File: src/rtl/stopwatch_pkg.sv
// Shared stopwatch definitions: FSM state encoding and BCD digit constants.
package stopwatch_pkg;

   typedef enum logic [1:0] {
      ST_IDLE  = 2'd0,
      ST_RUN   = 2'd1,
      ST_PAUSE = 2'd2
   } sw_state_t;

   localparam int unsigned DIG_W   = 4;
   localparam logic [3:0]  DIG_MAX = 4'd9;

endpackage

File: src/rtl/bcd_digit_en.sv
// One mod-10 BCD digit with enable, synchronous clear and carry out.
//   clk     : system clock, rising edge
//   rst     : synchronous active-high reset
//   clr     : synchronous clear, wins over en
//   en      : advance the digit this cycle
//   q       : current digit value, always 0..9
//   carry_c : combinational carry, en and q at 9 (enables the next digit)
module bcd_digit_en
   import stopwatch_pkg::*;
(
   input  logic             clk,
   input  logic             rst,
   input  logic             clr,
   input  logic             en,
   output logic [DIG_W-1:0] q,
   output logic             carry_c
);

   assign carry_c = en && (q == DIG_MAX);

   // Digit register: wraps 9 -> 0 when enabled
   always_ff @(posedge clk) begin
      if (rst || clr) begin
         q <= '0;
      end else if (en) begin
         if (q == DIG_MAX) begin
            q <= '0;
         end else begin
            q <= q + DIG_W'(1);
         end
      end
   end

endmodule

File: src/rtl/stopwatch_ctrl.sv
// Stopwatch controller: prescaler, run/pause FSM, cascaded BCD counter and
// lap (display freeze) snapshot.
//   clk        : system clock, rising edge
//   rst        : synchronous active-high reset
//   start_stop : pulse, toggles run/pause (IDLE starts running)
//   clear      : pulse, zeroes everything and returns to IDLE
//   lap        : pulse, toggles display freeze
//   cnt        : displayed BCD digits, digit 0 in [3:0]
//   running    : high in RUN
//   lap_hold   : high while display is frozen
//   overflow   : sticky full-scale wrap flag
module stopwatch_ctrl
   import stopwatch_pkg::*;
#(
   parameter int unsigned TICK_DIV = 100000,
   parameter int unsigned NDIG     = 4
) (
   input  logic                  clk,
   input  logic                  rst,
   input  logic                  start_stop,
   input  logic                  clear,
   input  logic                  lap,
   output logic [DIG_W*NDIG-1:0] cnt,
   output logic                  running,
   output logic                  lap_hold,
   output logic                  overflow
);

   localparam int unsigned PW  = $clog2(TICK_DIV);
   localparam int unsigned CW  = DIG_W * NDIG;

   sw_state_t         state;
   logic [PW-1:0]     pre;
   logic [CW-1:0]     live;
   logic [CW-1:0]     snap;
   logic [NDIG-1:0]   en;
   logic [NDIG-1:0]   carry;
   logic              tick;

   assign tick = (state == ST_RUN) && (pre == PW'(TICK_DIV - 1));

   // Digit chain: digit k advances when tick is high and all lower digits are 9
   for (genvar k = 0; k < NDIG; k++) begin : g_dig
      if (k == 0) begin : g_lsd
         assign en[k] = tick;
      end else begin : g_upper
         assign en[k] = carry[k-1];
      end

      bcd_digit_en u_dig (
         .clk     (clk),
         .rst     (rst),
         .clr     (clear),
         .en      (en[k]),
         .q       (live[k*DIG_W +: DIG_W]),
         .carry_c (carry[k])
      );
   end

   assign cnt = lap_hold ? snap : live;

   // FSM, prescaler, lap snapshot and overflow; clear > start_stop > lap
   always_ff @(posedge clk) begin
      if (rst) begin
         state    <= ST_IDLE;
         running  <= 1'b0;
         pre      <= '0;
         lap_hold <= 1'b0;
         snap     <= '0;
         overflow <= 1'b0;
      end else if (clear) begin
         state    <= ST_IDLE;
         running  <= 1'b0;
         pre      <= '0;
         lap_hold <= 1'b0;
         overflow <= 1'b0;
      end else begin
         // Prescaler holds outside RUN so a resume continues the partial tick
         if (state == ST_RUN) begin
            pre <= tick ? '0 : pre + PW'(1);
         end

         if (carry[NDIG-1]) begin
            overflow <= 1'b1;
         end

         if (start_stop) begin
            case (state)
               ST_IDLE: begin
                  state   <= ST_RUN;
                  running <= 1'b1;
               end
               ST_RUN: begin
                  state   <= ST_PAUSE;
                  running <= 1'b0;
               end
               ST_PAUSE: begin
                  state   <= ST_RUN;
                  running <= 1'b1;
               end
               default: begin
                  state   <= ST_IDLE;
                  running <= 1'b0;
               end
            endcase
         end else if (lap) begin
            if (lap_hold && (state != ST_IDLE)) begin
               lap_hold <= 1'b0;
            end else if (!lap_hold && (state == ST_RUN)) begin
               snap     <= live;
               lap_hold <= 1'b1;
            end
         end
      end
   end

endmodule
File: config.mk
export PLATFORM = asap7
export DESIGN_NAME = stopwatch_ctrl
export DESIGN_NICKNAME = d
export VERILOG_FILES = /design/src/rtl/stopwatch_pkg.sv /design/src/rtl/bcd_digit_en.sv /design/src/rtl/stopwatch_ctrl.sv
export SDC_FILE = /design/constraint.sdc
export NUM_CORES = 1
export LEC_CHECK = 0
export BUFFER_PORTS_ARGS = -buffer_cell BUFx2_ASAP7_75t_R
export CAP_MARGIN = 10
export CORE_MARGIN = 0.5
export CORE_UTILIZATION = 33
export CORNER = TC
export DETAILED_ROUTE_END_ITERATION = 8
export SLEW_MARGIN = 20
export SYNTH_ARGS = -nofsm -noshare
export SYNTH_HDL_FRONTEND = slang
export SYNTH_HIERARCHICAL = 1
export SYNTH_MINIMUM_KEEP_SIZE = 0
export SYNTH_SLANG_ARGS = --single-unit
export TNS_END_PERCENT = 1
File: constraint.sdc
# times in ps, capacitances in fF
create_clock -name clk -period 439 [get_ports clk]
set_input_delay 87.8 -clock clk [delete_from_list [all_inputs] [get_ports clk]]
set_output_delay 87.8 -clock clk [all_outputs]
set_load 5 [all_outputs]
==> results of run 1 <==
-- how the worst max path moves through the flow --
stage,from,to
after floorplan,pre[11]$_SDFFE_PP0P_,overflow$_SDFFE_PP0P_
after global placement,pre[13]$_SDFFE_PP0P_,g_dig[3].u_dig/q[3]$_SDFFE_PP0P_
after detailed placement,pre[13]$_SDFFE_PP0P_,g_dig[3].u_dig/q[3]$_SDFFE_PP0P_
after CTS,pre[13]$_SDFFE_PP0P_,g_dig[3].u_dig/q[3]$_SDFFE_PP0P_
after global routing,pre[13]$_SDFFE_PP0P_,g_dig[3].u_dig/q[3]$_SDFFE_PP0P_
final,pre[13]$_SDFFE_PP0P_,g_dig[3].u_dig/q[3]$_SDFFE_PP0P_
-- per-stage QoR --
| step | hold WS, ps | cell area, um^2 | worst slack (ps) |
|---|---|---|---|
| after CTS | 64.3 | 49.1 | 7.29 |
| after global routing | 63.3 | 49.2 | 1.17 |
| final | 65.2 | 49.2 | 10.8 |
| after detailed placement | 69.4 | 48.1 | 9.10 |
| after floorplan | 67.1 | 43.5 | -15.0 |
| after global placement | 68.9 | 48.1 | 15.1 |
-- cell type report --
| class | count | area (um^2) |
|---|---|---|
| well taps | 84 | 2.45 |
| inverters | 49 | 2.61 |
| multi-input cells | 229 | 23.6 |
| flip-flops and latches | 53 | 15.5 |
| repair buffers | 51 | 4.18 |
| clock buffers | 8 | 0.948 |
| fillers | 639 | 80.0 |
-- cell families after synthesis --
| logic type | share of synthesized area (%) |
|---|---|
| AO/OA/AOI/OAI | 21.0 |
| XOR/XNOR | 1.48 |
| buffers and inverters | 10.2 |
| flip-flops | 35.5 |
| AND/OR/NAND/NOR | 31.8 |
-- worst max-delay path, stage by stage (launching register included) --
cell	delay (ps)
DFFHQNx1	59
AND4x1	34
AND5x1	40
AND2x2	25
AND2x4	19
AND4x2	37
AND2x4	22
AND4x2	36
AND2x4	22
AND4x2	38
INVx2	11
OR4x1	35
AOI21x1	13
OA21x2	25
-- flip-flops by register name, indices dropped and copies added, names as in the netlist --
name,count
lap_hold,1
g_dig.u_dig/q,16
state,2
overflow,1
pre,17
snap,16
-- routing by layer --
layer  GRT usage (%)  share of wire, %  vias up
M5              1.13               1.2        0
M1                 -                 -     1276
M3              11.8                46      127
M4              1.63               6.2       13
M6                 0                 0        0
M2              16.7                47     1657
M7                 0                 0        -
-- cell usage in the layout (no fill, tap or decap), types with 2 or more instances in the layout --
cell type  Yosys  routed
AND2x2         6       6
AND2x4         4       4
AND3x1        14      14
AND3x2         6       6
AND4x1         4       4
AND4x2         4       4
AND5x1         4       4
AO21x1         7       7
AOI21x1        9       9
BUFx2          6      23
BUFx3          6      27
BUFx4          0       5
BUFx4f         0       2
DFFHQNx1      53      53
INVx1         34      33
INVx2          7       8
INVx4          8       8
NAND2x1       25      25
NOR2x1        19      19
NOR3x1         5       5
OA211x2       18      18
OA21x2        36      36
OA31x2         2       2
OAI21x1        8       8
OR2x2          9       9
OR3x1         28      28
OR4x1          8       8
OR4x2          4       4
OR5x1          3       3
XNOR2x2        3       3
-- power breakdown --
| part | switching [uW] | internal [uW] |
|---|---|---|
| clock network | 46.2 | 38.6 |
| logic | 9.06 | 5.70 |
| registers | 0.699 | 143 |
-- timing repair --
item	4_1_cts	5_1_grt
gates resized for setup	0	0
endpoints found under the setup margin	0	1
setup buffers	0	2
==> out/metrics.yaml, run 1 <==
outcome: "finished clean"
cts_max_level: 2
synth_area_um2: 43.5
route.m4.wl_um: 48
power_leakage_uw: 0.0516
gp_congestion: 0.505
finalMaxSlewViolations: 0
r2r-start: "pre[13]$_SDFFE_PP0P_"
relSlewSlack_pct: 64.5
tns_ps: 0
grt_pass1_wl_um: 1280
ff2ff_setup_slack_ps: 11
fin_crit_sh_pct: 97.5
drive_gt1_share_pct: 43.6
startpoint_type: "flop"
vias: 3073
worst_pin_slew_ps: 114
avgViaCountPerCell: 6.48
dp_hpwl_um: 560
cp.arrival_ps: 476
syn-num-nets: 354
cts-buffers-inserted: 5
utilization_pct: 38.1
finalSetupViolCount: 0
critPathCaptureType: "flop"
hold_path_class: "input port to flop"
ant_nets: 0
cts-root-buf: "BUFx4"
die_x_um: 12.5
area_growth_pct: 13.2
grt_max_degree: 20
syn-instance-count: 349
io_buffers: 23
route.m3.wl_um: 355
ys_ff_latch: 53
hold_end: "state[1]$_SDFFE_PP0P_"
max_freq_mhz: 2340
yosysMostFrequentCell: "DFFHQNx1"
wire_per_inst_um: 1.64
die_area_um2: 156
final.min_clock_period_ps: 428
yosysWarnings: 36
rows: 42
dpl.cell_count: 464
synth.yosys.seq_area_share_pct: 35.5
synth-async-reset-ratio_pct: 0
reg2reg_depth: 13
grt_util_all_layers_pct: 6.40
synthFlopType: "DFFHQNx1"
fp.dieH_um: 12.5
antenna_cells: 0
m2_length_um: 366
powerDensity_nw_per_um2: 4950
drt-pass1-iter-count: 3
start_util_pct: 33.6
hold_buffers: 0
synth_top_area_share_pct: 35.5
netlist.top_cell.by_area: "DFFHQNx1"
clk_path_buf_depth: 2
syn_avg_cell_area_um2: 0.125
io_pins: 24
setup.worst_path.class: "flop to flop"
total_power_uw: 243
r2r_end: "g_dig[3].u_dig/q[3]$_SDFFE_PP0P_"
grt_setup_unrepaired: "no"
crit_fanout: 3
grt-ovfl-total: 0
cts_tree: "done"
max_cap_violations: 0
synth_common_cells: "53 x DFFHQNx1, 36 x OA21x2, 34 x INVx1, 28 x OR3x1, 25 x NAND2x1"
coreArea_um2: 129
clock_latency_ps: 60
min_from: "start_stop"
hold_viol_final: 0
clk_pin_slew_worst_paths_ps: 28
synth.distinct_cells: 32
grt_pass1_vias: 2759
whs_path_depth: 2
drcViolationCount: 0
stdcell_count: 474
initialDrtViolationCount: 73
finalWirelength_um: 779
cts.sinks: 53
nets: 394
worstPathRequired_ps: 487
yosys-top-cells-area: "DFFHQNx1 36%, OA21x2 8.5%, OR3x1 5.6%, NAND2x1 5.0%, OA211x2 4.8%"
ir_worst_vdd_uv: 1450
clock_skew_ps: 4.89
Power figures use the tool's default switching activity.
==> run 2, diff against run 1 <==
- CAP_MARGIN: 10 -> 20
- CORE_MARGIN: 0.5 -> not set
==> run 2 against run 1 <==
  * Register-to-register slack worse by 2 ps
  * Clock-buffer cell count is 1 lower
  * Clock power is 14% lower
  * Non-clock buffer count is 1 higher
  * Die area is 17% higher
  * Setup slack worse by 2.1 ps
  * Final cell count is 0.21% higher
  * Power is 4.7% lower
  * Fmax is 0.49% lower
  * Core utilization is 0.11 points lower
  * Critical endpoint unchanged
  * Highest routed layer unchanged
==> out/metrics.yaml, run 2 (synthesis gave the netlist of run 1 again) <==
drcViolationCount: 0  # unchanged
cts_max_level: 2  # unchanged
power_leakage_uw: 0.0515  # -0.18%
wire_per_inst_um: 1.69  # +2.7%
whs_ps: 66.0  # +0.736 ps
cts_tree: "done"
tns_ps: 0  # unchanged
cp.arrival_ps: 479  # +4 ps
final.min_clock_period_ps: 430  # +2.13 ps
rows: 42  # unchanged
hold_viol_final: 0  # unchanged
crit_fanout: 4  # +1
postPlaceCellArea_um2: 48.0  # -0.30%
fin_crit_sh_pct: 98.0  # +0.48 points
grt_max_degree: 37  # +85%
nets: 395  # +0.25%
initialDrtViolationCount: 38  # -48%
m2_length_um: 370  # +1.1%
max_freq_mhz: 2320  # -0.49%
clk_pin_slew_worst_paths_ps: 28  # about the same
avgViaCountPerCell: 6.54  # +0.83%
outcome: "finished clean"
regMostFlops: "pre"
antenna_cells: 0  # unchanged
cts.sinks: 53  # unchanged
drt-pass1-iter-count: 2  # -1
io_buffers: 23  # unchanged
grt_pass1_vias: 2901  # +5.1%
vias: 3105  # +1.0%
startpoint_type: "flop"
fp.dieH_um: 13.5  # +8.0%
fillCellCount: 632  # -1.1%
layout_common_cells: "53 x DFFHQNx1, 36 x OA21x2, 33 x INVx1"
clock_skew_ps: 4.19  # -0.706 ps
io_pins: 24  # unchanged
hold_path_class: "input port to flop"
coreArea_um2: 130  # +0.47%
ir_worst_vdd_uv: 1670  # +15%
dpl.cell_count: 463  # -0.22%
relSlewSlack_pct: 51.6  # -13 points
reg_top3: "pre x17, g_dig.u_dig/q x16, snap x16"
die_x_um: 13.5  # +8.0%
route.m3.wl_um: 367  # +3.4%
finalSetupViolCount: 0  # unchanged
cts-buffers-inserted: 5  # unchanged
route.m4.wl_um: 52  # +8.3%
grt_util_all_layers_pct: 5.62  # -0.79 points
drive_gt1_share_pct: 44.0  # +0.40 points
worstPathRequired_ps: 488  # +2 ps
die_area_um2: 182  # +17%
finalWirelength_um: 802  # +3.0%
largest_reg_flops: 17  # unchanged
worst_pin_slew_ps: 155  # +41.5 ps
gp_congestion: 0.534  # +5.7%
grt_pass1_wl_um: 1330  # +3.8%
clock_latency_ps: 60  # about the same
grt-ovfl-total: 0  # unchanged
finalMaxSlewViolations: 0  # unchanged
stdcell_count: 475  # +0.21%
area_growth_pct: 13.4
dp_hpwl_um: 567  # +1.2%
clk_path_buf_depth: 2  # unchanged
cts-root-buf: "BUFx4"
ant_nets: 0  # unchanged
finalInstanceArea_um2: 49.3  # +0.18%
powerDensity_nw_per_um2: 4710  # -4.8%
setup.worst_path.class: "flop to flop"
critPathCaptureType: "flop"
start_util_pct: 33.5  # -0.16 points
final_common_cell: "DFFHQNx1"
total_power_uw: 232  # -4.7%
grt_setup_unrepaired: "yes"
max_cap_violations: 0  # unchanged
==> run 2: where the power goes <==
group	internal, uW	switching, uW
logic	5.78	9.26
clock network	28.1	45.1
registers	143	0.641
total	177	55.0
==> run 2: stage by stage <==
stage / setup WS, ps / utilization, %
2_1_floorplan: -15.0 / -
3_3_place_gp: -2.70 / 36.9
3_5_place_dp: -7.31 / 36.9
4_1_cts: 2.55 / 37.7
5_1_grt: -3.42 / 38.0
6_report: 8.66 / 38.0
==> run 2: area by class of cell <==
type	count	area, um^2	area share [%]
multi-input combinational	229	23.8	48.3
clock buffer	7	0.700	1.42
tap	84	2.45	4.97
inverter	49	2.61	5.29
timing repair buffer	52	4.21	8.54
clock inverter	1	0.0729	0.148
sequential	53	15.5	31.3
==> run 2: routing by layer <==
metal	global-route usage, %	part of all wire, %	vias to the layer above
M5	1.43	1.5	0
M4	1.77	6.5	12
M3	10.5	46	106
M7	0	0	-
M6	0	0	0
M1	-	-	1278
M2	13.7	46	1709
==> run 2: critical path, cell delays in order (launching register included) <==
cell and delay, ps:
DFFHQNx1 65, AND4x1 38, AND5x2 36, AND2x4 22, AND2x4 19, AND4x2 37
AND2x4 22, AND4x2 37, AND2x4 21, AND4x2 38, INVx2 11, OR4x1 35
AOI21x1 13, OA21x2 25
==> run 2: timing repair <==
item,CTS,global route
setup buffers,0,4
resized for setup,2,0
pin swaps,1,3
setup endpoints to repair,2,2
hold buffers,0,0
==> run 2: final timing paths <==
kind / start / endpoint / slack (ps) / cells after the start
setup reg to reg: pre[13]$_SDFFE_PP0P_ / g_dig[3].u_dig/q[3]$_SDFFE_PP0P_ / 9 / 13
setup / recovery: pre[13]$_SDFFE_PP0P_ / g_dig[3].u_dig/q[3]$_SDFFE_PP0P_ / 9 / 13
hold reg to reg: overflow$_SDFFE_PP0P_ / overflow$_SDFFE_PP0P_ / 68 / 2
hold / removal: start_stop / state[1]$_SDFFE_PP0P_ / 66 / 2
==> run 3, diff against run 2 <==
- ABC_AREA: not set -> 1
- CAP_MARGIN: 20 -> not set
- SLEW_MARGIN: 20 -> 15
==> run 3 against run 2 <==
  * Sequential share of layout area decreased by 0.98 points
  * Critical endpoint is now g_dig[3].u_dig/q[1]$_SDFFE_PP0P_
  * Clock skew decreased by 0.29 ps
  * Combinational power about the same
  * Highest routed layer unchanged
==> out/metrics.yaml, run 3 <==
nets: 380  # -3.8%
synth_top_area_share_pct: 33.5  # -2.1 points
dpl.cell_count: 454  # -1.9%
area_growth_pct: 10.3
slowest_stage: "DFFHQNx1"
start_util_pct: 33.8  # +0.29 points
crit_fanout: 6  # +2
startpoint_type: "flop"
cts-buffers-inserted: 5  # unchanged
cts.sinks: 53  # unchanged
synth-async-reset-ratio_pct: 0  # unchanged
vias: 2689  # -13%
fp.dieH_um: 13.8  # +2.6%
die_x_um: 13.8  # +2.6%
outcome: "finished clean"
worst_pin_slew_ps: 175  # +20.0 ps
ant_nets: 0  # unchanged
yosysWarnings: 36  # unchanged
critPathCaptureType: "flop"
tns_ps: 0  # unchanged
postPlaceCellArea_um2: 50.0  # +4.2%
yosys-top-cells-area: "DFFHQNx1 33%, NOR2x1 11%, OAI21x1 8.1%, AOI21x1 5.3%, NAND2x2 4.1%"
drt-pass1-iter-count: 3  # +1
final_common_cell: "NOR2x1"
dp_hpwl_um: 542  # -4.4%
netlist.top_cell.by_area: "DFFHQNx1"
cp.arrival_ps: 465  # -15 ps
die_area_um2: 191  # +5.3%
rows: 43  # +2.4%
slowest_delay_ps: 73  # +8 ps
power_leakage_uw: 0.0443  # -14%
grt_util_all_layers_pct: 4.62  # -0.99 points
timing.final.ws_setup_ps: 30.6  # +22.0 ps
gr-usage-m4_pct: 1.53  # -0.24 points
regMostFlops: "pre"
cts_max_level: 2  # unchanged
clock_latency_ps: 59  # about the same
ys_ff_latch: 53  # unchanged
io_pins: 24  # unchanged
hold_viol_final: 0  # unchanged
powerDensity_nw_per_um2: 4790  # +1.8%
relSlewSlack_pct: 45.3  # -6.3 points
yosysMostFrequentCell: "NOR2x1"
fin_crit_sh_pct: 93.0  # -5.0 points
setup.worst_path.class: "flop to flop"
io_buffers: 23  # unchanged
finalInstanceArea_um2: 50.9  # +3.2%
syn-num-nets: 354  # unchanged
clock_skew_ps: 3.90  # -0.292 ps
wire_per_inst_um: 1.47  # -13%
synth.yosys.seq_area_share_pct: 33.5  # -2.1 points
post-cts-setup-buffers: 0  # unchanged
layout_common_cells: "59 x NOR2x1, 53 x DFFHQNx1, 32 x OAI21x1"
synth_common_cells: "59 x NOR2x1, 53 x DFFHQNx1, 32 x OAI21x1, 27 x INVx1"
synth_area_um2: 46.2  # +6.2%
grt_pass1_vias: 2610  # -10%
clk_path_buf_depth: 2  # unchanged
path_delay_family: "simple AND/OR/NAND/NOR gates"
gp_congestion: 0.521  # -2.4%
hold_path_class: "flop to flop"
hold_buffers: 0  # unchanged
initialDrtViolationCount: 36  # -5.3%
syn_avg_cell_area_um2: 0.132  # +6.2%
largest_reg_flops: 17  # unchanged
crit_top_cell: "NAND2x2"
path_buf_inv: 0  # -1
top_usage_layer: "M2"
drive_gt1_share_pct: 31.1  # -13 points
cts-resized-gates: 0  # -2
max_freq_mhz: 2450  # +5.4%
finalWirelength_um: 678  # -15%
avgViaCountPerCell: 5.82  # -11%
antenna_cells: 0  # unchanged
max_cap_violations: 0  # unchanged
clk_pin_slew_worst_paths_ps: 29  # +2 ps
ir_worst_vdd_uv: 1650  # -1.3%
cts_tree: "done"
grt_pass1_wl_um: 1170  # -12%
stdcell_count: 462  # -2.7%
use_m2_pct: 10.8  # -3.0 points
syn-instance-count: 349  # unchanged
coreArea_um2: 137  # +5.3%
total_power_uw: 244  # +5.1%
grt_setup_unrepaired: "no"
post-place-ws_ps: 27.9  # +35.2 ps
final.min_clock_period_ps: 408  # -22.0 ps
synthFlopType: "DFFHQNx1"
reg_top3: "pre x17, g_dig.u_dig/q x16, snap x16"
worstPathRequired_ps: 495  # +7 ps
finalMaxSlewViolations: 0  # unchanged
grt_use_m3_pct: 9.17  # -1.3 points
grt-ovfl-total: 0  # unchanged
finalSetupViolCount: 0  # unchanged
cts-root-buf: "BUFx4"
synth.distinct_cells: 30  # -6.3%
crit_chain: "NOR2x1 > AND2x2 > NAND3x1 > NOR2x1 > NAND2x2 > NOR2x2 > NAND2x2 > NOR2x2 > NAND2x2 > NOR2x2 > NAND2x2 > AND2x2 > NOR3x2"
grt_max_degree: 33  # -11%
drcViolationCount: 0  # unchanged
run 3: cells by family after synthesis:
group           synth area share (%)
buf+inv                         7.20
simple gates                    35.7
compound gates                  20.4
xor+xnor                        3.25
flops                           33.5
run 3: stage by stage:
step	utilization [%]	hold slack, ps
2_1_floorplan	-	52.2
3_3_place_gp	36.6	53.7
3_5_place_dp	36.6	54.2
6_report	37.3	54.0
5_1_grt	37.3	55.8
4_1_cts	37.3	54.2
run 3: area by class of cell:
type / instances / area [um^2]
repair buffers: 29 / 2.26
well taps: 86 / 2.51
clock buffers: 8 / 0.948
flip-flops and latches: 53 / 15.5
multi-input cells: 245 / 27.4
fillers: 662 / 85.8
inverters: 41 / 2.35
run 3: where the power goes:
group / switching (uW) / leakage (uW) / internal (uW)
Sequential: 1.10 / 0.0116 / 143
Combinational: 10.6 / 0.0315 / 4.58
Clock: 45.9 / 0.00118 / 38.6
run 3: worst paths after layout:
kind	startpoint	endpoint	slack, ps	depth (start not counted)
hold / removal	snap[1]$_SDFFE_PP0P_	snap[1]$_SDFFE_PP0P_	54	1
hold reg to reg	snap[1]$_SDFFE_PP0P_	snap[1]$_SDFFE_PP0P_	54	1
setup reg to reg	pre[2]$_SDFFE_PP0P_	g_dig[3].u_dig/q[1]$_SDFFE_PP0P_	31	13
setup / recovery	pre[2]$_SDFFE_PP0P_	g_dig[3].u_dig/q[1]$_SDFFE_PP0P_	31	13
run 3: per-layer routing:
| layer | part of all wire, % | wire (um) |
|---|---|---|
| M2 | 45 | 306 |
| M4 | 4.0 | 27 |
| M3 | 49 | 331 |
| M5 | 1.8 | 12 |
| M6 | 0 | 0 |
| M7 | 0 | 0 |
